[src/rtl/seq_fsm_param.sv]
// Parameterised modulo-N state sequencer with load, hold, bidirectional stepping,
// illegal-state recovery, registered wrap/err pulses and a saturating wrap counter.
module seq_fsm_param #(
  parameter int NUM_STATES = 6,
  parameter int OUT_W      = 4,
  parameter int WCNT_W     = 8,
  localparam int SW        = (NUM_STATES > 2) ? $clog2(NUM_STATES) : 1
) (
  input  logic              clk,
  input  logic              rst_n,
  input  logic              en,
  input  logic              dir,
  input  logic              hold,
  input  logic              load,
  input  logic [SW-1:0]     load_state,
  output logic [SW-1:0]     state,
  output logic [OUT_W-1:0]  out,
  output logic              wrap,
  output logic              err,
  output logic [WCNT_W-1:0] wrap_cnt
);

  // One extra bit so NUM_STATES itself is representable when it is a power of two.
  localparam logic [SW:0]   NUM_LIMIT  = (SW+1)'(NUM_STATES);
  localparam logic [SW-1:0] LAST_STATE = SW'(NUM_STATES - 1);

  typedef enum logic [2:0] {
    ACT_IDLE,
    ACT_RECOVER,
    ACT_LOAD,
    ACT_BAD_LOAD,
    ACT_HOLD,
    ACT_FWD,
    ACT_REV
  } action_e;

  action_e             action;
  logic                state_illegal;
  logic                load_illegal;

  logic [SW-1:0]       state_q, state_d;
  logic                wrap_q, wrap_d;
  logic                err_q, err_d;
  logic [WCNT_W-1:0]   wrap_cnt_q, wrap_cnt_d;

  assign state_illegal = {1'b0, state_q} >= NUM_LIMIT;
  assign load_illegal  = {1'b0, load_state} >= NUM_LIMIT;

  // Priority: recovery, load, hold, step.
  always_comb begin
    action = ACT_IDLE;
    if (state_illegal) begin
      action = ACT_RECOVER;
    end else if (load) begin
      action = load_illegal ? ACT_BAD_LOAD : ACT_LOAD;
    end else if (hold) begin
      action = ACT_HOLD;
    end else if (en) begin
      action = dir ? ACT_REV : ACT_FWD;
    end
  end

  always_ff @(posedge clk or negedge rst_n) begin
    if (!rst_n) begin
      state_q    <= '0;
      wrap_q     <= 1'b0;
      err_q      <= 1'b0;
      wrap_cnt_q <= '0;
    end else begin
      state_q    <= state_d;
      wrap_q     <= wrap_d;
      err_q      <= err_d;
      wrap_cnt_q <= wrap_cnt_d;
    end
  end

  always_comb begin
    state_d = state_q;
    wrap_d  = 1'b0;
    err_d   = 1'b0;
    case (action)
      ACT_RECOVER: begin
        state_d = '0;
        err_d   = 1'b1;
      end
      ACT_LOAD: begin
        state_d = load_state;
      end
      ACT_BAD_LOAD: begin
        err_d = 1'b1;
      end
      ACT_HOLD, ACT_IDLE: begin
        state_d = state_q;
      end
      ACT_FWD: begin
        if (state_q == LAST_STATE) begin
          state_d = '0;
          wrap_d  = 1'b1;
        end else begin
          state_d = state_q + SW'(1);
        end
      end
      ACT_REV: begin
        if (state_q == '0) begin
          state_d = LAST_STATE;
          wrap_d  = 1'b1;
        end else begin
          state_d = state_q - SW'(1);
        end
      end
      default: begin
        state_d = '0;
      end
    endcase
  end

  // The counter sticks at all-ones while wrap keeps pulsing.
  always_comb begin
    wrap_cnt_d = wrap_cnt_q;
    if (wrap_d && (wrap_cnt_q != '1)) begin
      wrap_cnt_d = wrap_cnt_q + WCNT_W'(1);
    end
  end

  always_comb begin
    state           = state_q;
    out             = '0;
    out[SW-1:0]     = state_q;
    wrap            = wrap_q;
    err             = err_q;
    wrap_cnt        = wrap_cnt_q;
  end

endmodule

[config.mk]
export PLATFORM = ihp-sg13g2
export DESIGN_NAME = seq_fsm_param
export DESIGN_NICKNAME = d
export VERILOG_FILES = /design/src/rtl/seq_fsm_param.sv
export SDC_FILE = /design/constraint.sdc
export NUM_CORES = 1
export LEC_CHECK = 0
export ABC_AREA = 1
export BUFFER_PORTS_ARGS = -buffer_cell sg13g2_buf_2
export CAP_MARGIN = 40
export CORE_AREA = 22 22 85 88
export CTS_BUF_LIST = sg13g2_buf_2
export DETAILED_ROUTE_END_ITERATION = 12
export DIE_AREA = 0 0 107 110
export HOLD_SLACK_MARGIN = 0.03
export PLACE_DENSITY = 0.59
export SLEW_MARGIN = 30
export SYNTH_ARGS = -nofsm -noshare
export SYNTH_HDL_FRONTEND = slang
export SYNTH_SLANG_ARGS = --single-unit
[constraint.sdc]
create_clock -name clk -period 1.3 [get_ports clk]
set_input_delay 0.065 -clock clk [delete_from_list [all_inputs] [get_ports clk]]
set_output_delay 0.065 -clock clk [all_outputs]
set_load 0.01 [all_outputs]
==> results of run 1 <==
[layer usage]
metal | routed length (µm) | track usage [%] | up-vias
Metal1 | - | - | 398
Metal2 | 1480 | 8.74 | 314
Metal3 | 1200 | 5.32 | 12
Metal4 | 51 | 0 | 0
Metal5 | 0 | 0 | -
[worst max-delay path: stages, from the launching register on]
cell and delay, ns:
dfrbpq_1 0.25, nor2_1 0.11, inv_1 0.06, nor2_1 0.09, nand4_1 0.15, nand2_2 0.11
buf_1 0.12, nand3_1 0.08, nand2_1 0.05
[cell usage after synthesis (all sizes together)]
| master | n |
|---|---|
| a21o | 1 |
| a21oi | 2 |
| a22oi | 2 |
| and2 | 1 |
| buf | 5 |
| dfrbpq | 13 |
| inv | 12 |
| nand2 | 32 |
| nand3 | 13 |
| nand3b | 2 |
| nand4 | 2 |
| nor2 | 6 |
| nor2b | 6 |
| nor3 | 2 |
| o21ai | 2 |
| tielo | 1 |
| xnor2 | 3 |
| xor2 | 2 |
[stage by stage]
| stage | utilization (%) | hold WS (ns) | std cells |
|---|---|---|---|
| CTS | 41.4 | 0.0911 | 134 |
| global route | 41.4 | 0.0972 | 134 |
| finish | 41.4 | 0.0858 | 134 |
| floorplan | - | 0.162 | 107 |
| global placement | 40.5 | 0.278 | 130 |
| detailed placement | 40.5 | 0.274 | 130 |
[sequential cells by signal (all words and copies together) (netlist names)]
| name | flops |
|---|---|
| wrap_cnt | 8 |
| wrap | 1 |
| err | 1 |
| state | 3 |
[final cells by class]
class / instances / share of cell area [%]
inverter: 12 / 4.02
tie: 1 / 0.434
multi-input combinational: 76 / 40.7
sequential: 13 / 38.1
clock buffer: 3 / 1.63
clock inverter: 1 / 0.326
timing repair buffer: 28 / 14.8
[worst paths after layout]
kind,end,slack (ns),from
worst max-delay path,wrap_cnt[0],0.17,state[1]
worst min-delay path,state[0],0.09,load_state[0]
worst max register to register,wrap_cnt[0],0.17,state[1]
worst min register to register,wrap_cnt[4],0.32,wrap_cnt[4]
max in group asynchronous,state[2],0.90,rst_n
min in group asynchronous,wrap_cnt[0],0.11,rst_n
[cells by family (layout without fill, tap and decap cells)]
family | Yosys count | count (layout) | share of synthesized area, %
buf+inv | 17 | 44 | 7.71
simple gates | 64 | 64 | 37.4
xor+xnor | 5 | 5 | 5.06
other cells | 1 | 1 | 0.506
flops | 13 | 13 | 44.4
compound gates | 7 | 7 | 4.93
[power by group]
part           switching [mW]  internal [mW]  total (mW)
sequential             0.0774          0.670       0.747
clock                  0.0836         0.0488       0.133
combinational           0.208          0.180       0.389
total                   0.369          0.899        1.27
==> summary.txt, run 1 <==
Initial DRC Count: 55
Final Power: 1.27 mW
Initial core utilization: 35.5%
CTS H-Tree Depth: 1
Worst Max-Slew Pin Slew: 0.218 ns
Cts bufs inserted: 3
Post-CTS Resized: 0
CP arrival: 1.20 ns
Post-synthesis sequential area ratio: 44.4%
WL/cell: 20.4 µm
Fin crit period: 1.13 ns
Tap cells: 0
Mapped cell area: 1440 µm²
Die area: 11800 µm²
Max-fanout violation count: 0
Outcome: completed
Synth Instances: 107
Pre-CTS setup slack: 0.195 ns
Fin Clk Skew: 0.00532 ns
Crit path kind: flip-flop to flip-flop
Seq cells post-synth: 13
Row Count: 17
Vias: 724
Fmax achieved: 0.882 GHz
Gpl congestion: 0.491
Hold Fails Final Rpt: 0
N_diodes: 0
RSZ-0062 raised after global routing: false
Sum Neg Setup Slack: 0 ns
CTS max path bufs: 2
Initial antenna violation count: 0
Lkg Pwr: 152 nW
IO buf count: 24
Core Region: 4040 µm²
TritonCTS clock tree: done
Post-CTS setup buffer count: 0
Placed inst area: 1640 µm²
FF/Latch Area: 637 µm²
Hpwl dp: 2280 µm
DRT Pass-1 Iters: 4
Final setup viols: 0
Final cycle utilization of the critical path: 87.2%
Min-delay worst type: input pin to flip-flop
Syn_nets: 116
Total Nets Final: 144
Reg2Reg Depth: 8
Fin. max-slew vios: 0
Largest net degree at the start of global routing: 9
Post-Layout Inst Area: 1670 µm²
Most common cell after layout, fill and taps aside: nand2_1
Synth top area cells: dfrbpq_1, nand2_1, nand3_1, inv_1, nor2b_1
Critical path startpoint category: flip-flop
Yosys cell types: 22
Layout cell share with drive strength beyond 1: 23.1%
Sink Count: 13
Final worst slack: 0.166 ns
Vias in the first global route: 740
CTS root buffer: buf_2
Maximum fanout along the worst path: 8
Maxcap violations: 0
Area leader, netlist: dfrbpq_1
Post-route DRC: 0
Die Y: 110 µm
Filler cell count: 265
Chip width: 107 µm
Worst EP required: 1.37 ns
Top cell type's share of synthesized area: 44.4%
Hold path depth: 3
Antenna Nets Post-Route: 0
Via density: 5.40
Overall routing resource usage: 3.42%
Slew HR: 91.3%
Warnings, synthesis: 1
Area of the multi-input gates: 680 µm²
Area growth from synthesis to layout: 16.4%
Synth Area per Inst: 13.4 µm²
Clk pin slew, worst setup/hold paths: 0.08 ns
Setup crit end kind: flip-flop
Total Wirelength: 2730 µm
Most frequent cells in the layout: nand2_1, buf_2, nand3_1, dfrbpq_1, inv_1
Pwr/cell area: 759 nW/µm²
First-pass GRT wire length: 4380 µm
Total grt overflow: 0
Hold_buf cts: 0
Maximum VDD drop: 0.00318 V
Clock Latency Late Sink: 0.18 ns
IO Pins: 26
Power figures use the tool's default switching activity.
==> inputs of run 2 (changes only) <==
--- a/config.mk
+++ b/config.mk
@@ -13,7 +13,7 @@
 export DETAILED_ROUTE_END_ITERATION = 12
 export DIE_AREA = 0 0 107 110
 export HOLD_SLACK_MARGIN = 0.03
-export PLACE_DENSITY = 0.59
+export PLACE_DENSITY = 0.61
 export SLEW_MARGIN = 30
 export SYNTH_ARGS = -nofsm -noshare
 export SYNTH_HDL_FRONTEND = slang
==> run 2 against run 1 <==
Against the previous run:
- via count fell by 3.2%
- cell area did not move
- clock-buffer cell count did not move
- total power rose by 0.10%
- maximum frequency fell by 0.65%
- utilization did not move
- sequential share of layout area did not move
- final cell count did not move
- sequential cell count did not move
- largest cell class unchanged
==> summary.txt, run 2 (same netlist as run 1, synthesis figures left out) <==
Maximum VDD drop: 0.0188 V (+490%)
Total grt overflow: 0 (unchanged)
Filler cell count: 277 (+4.5%)
Setup crit end kind: flip-flop
Final setup viols: 0 (unchanged)
Post-route DRC: 0 (unchanged)
Sink Count: 13 (unchanged)
DRT Pass-1 Iters: 4 (unchanged)
Tap cells: 0 (unchanged)
CTS max path bufs: 2 (unchanged)
Die Y: 110 µm (unchanged)
Placed insts: 130 (unchanged)
Sum Neg Setup Slack: 0 ns (unchanged)
Fmax achieved: 0.876 GHz (-0.65%)
Chip width: 107 µm (unchanged)
Total Wirelength: 2740 µm (+0.48%)
CP arrival: 1.21 ns (about the same)
Worst EP required: 1.37 ns (about the same)
Fin crit period: 1.14 ns (+0.00745 ns)
Crit path kind: flip-flop to flip-flop
First-pass GRT wire length: 4360 µm (-0.64%)
Max-fanout violation count: 0 (unchanged)
Pwr/cell area: 760 nW/µm² (+0.10%)
Post-CTS setup buffer count: 0 (unchanged)
Outcome: completed
Cts bufs inserted: 3 (unchanged)
Min-delay worst type: input pin to flip-flop
Worst Max-Slew Pin Slew: 0.217 ns (-0.00110 ns)
Initial antenna violation count: 0 (unchanged)
IO Pins: 26 (unchanged)
Layout cell share with drive strength beyond 1: 23.1% (unchanged)
Largest net degree at the start of global routing: 9 (unchanged)
Total Nets Final: 144 (unchanged)
Fin cells: 134 (unchanged)
Gpl congestion: 0.517 (+5.3%)
Fin. max-slew vios: 0 (unchanged)
Maximum fanout along the worst path: 7 (-1)
Most frequent cells in the layout: nand2_1, buf_2, nand3_1, dfrbpq_1, inv_1
Die area: 11800 µm² (unchanged)
Clk pin slew, worst setup/hold paths: 0.08 ns (about the same)
Critical path startpoint category: flip-flop
Initial DRC Count: 25 (-55%)
Hold_buf cts: 0 (unchanged)
Fin util: 41.4% (unchanged)
CTS root buffer: buf_2
Antenna Nets Post-Route: 0 (unchanged)
Vias in the first global route: 708 (-4.3%)
Via density: 5.23 (-3.2%)
Area growth from synthesis to layout: 16.4% (unchanged)
Row Count: 17 (unchanged)
Max reg flops: 8 (unchanged)
Core Region: 4040 µm² (unchanged)
Hold Fails Final Rpt: 0 (unchanged)
IO buf count: 24 (unchanged)
N_diodes: 0 (unchanged)
Hpwl dp: 2280 µm (+0.30%)
CTS H-Tree Depth: 1 (unchanged)
Fin Clk Skew: 0.00297 ns (-0.00235 ns)
Post-CTS Resized: 0 (unchanged)
TritonCTS clock tree: done
Final cycle utilization of the critical path: 87.8% (+0.57 points)
Initial core utilization: 35.5% (unchanged)
Post-Layout Inst Area: 1670 µm² (unchanged)
WL/cell: 20.5 µm (+0.48%)
Clock Latency Late Sink: 0.18 ns (about the same)
Placed inst area: 1640 µm² (unchanged)
Most common cell after layout, fill and taps aside: nand2_1
Maxcap violations: 0 (unchanged)
FF/Latch Area: 637 µm² (unchanged)
Overall routing resource usage: 3.45% (+0.027 points)
Slew HR: 91.4% (about the same)
Lkg Pwr: 151 nW (-1.0%)
Area of the multi-input gates: 680 µm² (unchanged)
Vias: 701 (-3.2%)
RSZ-0062 raised after global routing: false
run 2: worst max-delay path, stage by stage (launching register included):
cell and delay (ns):
dfrbpq_1 0.25, nor2_1 0.11, inv_1 0.06, nor2_1 0.08
nand4_1 0.15, nand2_2 0.10, buf_1 0.14, nand3_1 0.09
nand2_1 0.05
run 2: area by class of cell:
class / count / area share (%)
Multi-Input combinational cell: 76 / 40.7
Sequential cell: 13 / 38.1
Timing Repair Buffer: 28 / 14.8
Inverter: 12 / 4.02
Clock buffer: 3 / 1.63
Tie cell: 1 / 0.434
Clock inverter: 1 / 0.326
run 2: where the power goes:
part | internal [mW] | switching, mW | total [mW]
Clock | 0.0489 | 0.0885 | 0.138
Combinational | 0.180 | 0.203 | 0.384
Sequential | 0.669 | 0.0791 | 0.748
Total | 0.898 | 0.371 | 1.27
run 2: per-stage QoR:
stage / hold WS (ns) / worst slack [ns] / power (mW)
finish: 0.0704 / 0.159 / 1.27
global route: 0.0522 / 0.00413 / 1.36
CTS: 0.0572 / 0.140 / 1.29
detailed placement: 0.264 / 0.184 / 1.16
global placement: 0.265 / 0.187 / 1.15
floorplan: 0.162 / 0.263 / 0.994
run 2: final timing paths:
kind / cells after the start / slack (ns) / startpoint / to
max in group asynchronous: 2 / 0.91 / rst_n / wrap
worst min-delay path: 3 / 0.07 / load_state[0] / state[0]
worst max-delay path: 8 / 0.16 / state[0] / wrap_cnt[3]
worst max register to register: 8 / 0.16 / state[0] / wrap_cnt[3]
min in group asynchronous: 1 / 0.10 / rst_n / wrap_cnt[5]
worst min register to register: 1 / 0.31 / wrap_cnt[7] / wrap_cnt[7]
run 2: layer usage:
| layer | track usage (%) | wire length [µm] |
|---|---|---|
| Metal5 | 0 | 0 |
| Metal4 | 0 | 60 |
| Metal3 | 5.64 | 1300 |
| Metal2 | 8.46 | 1380 |
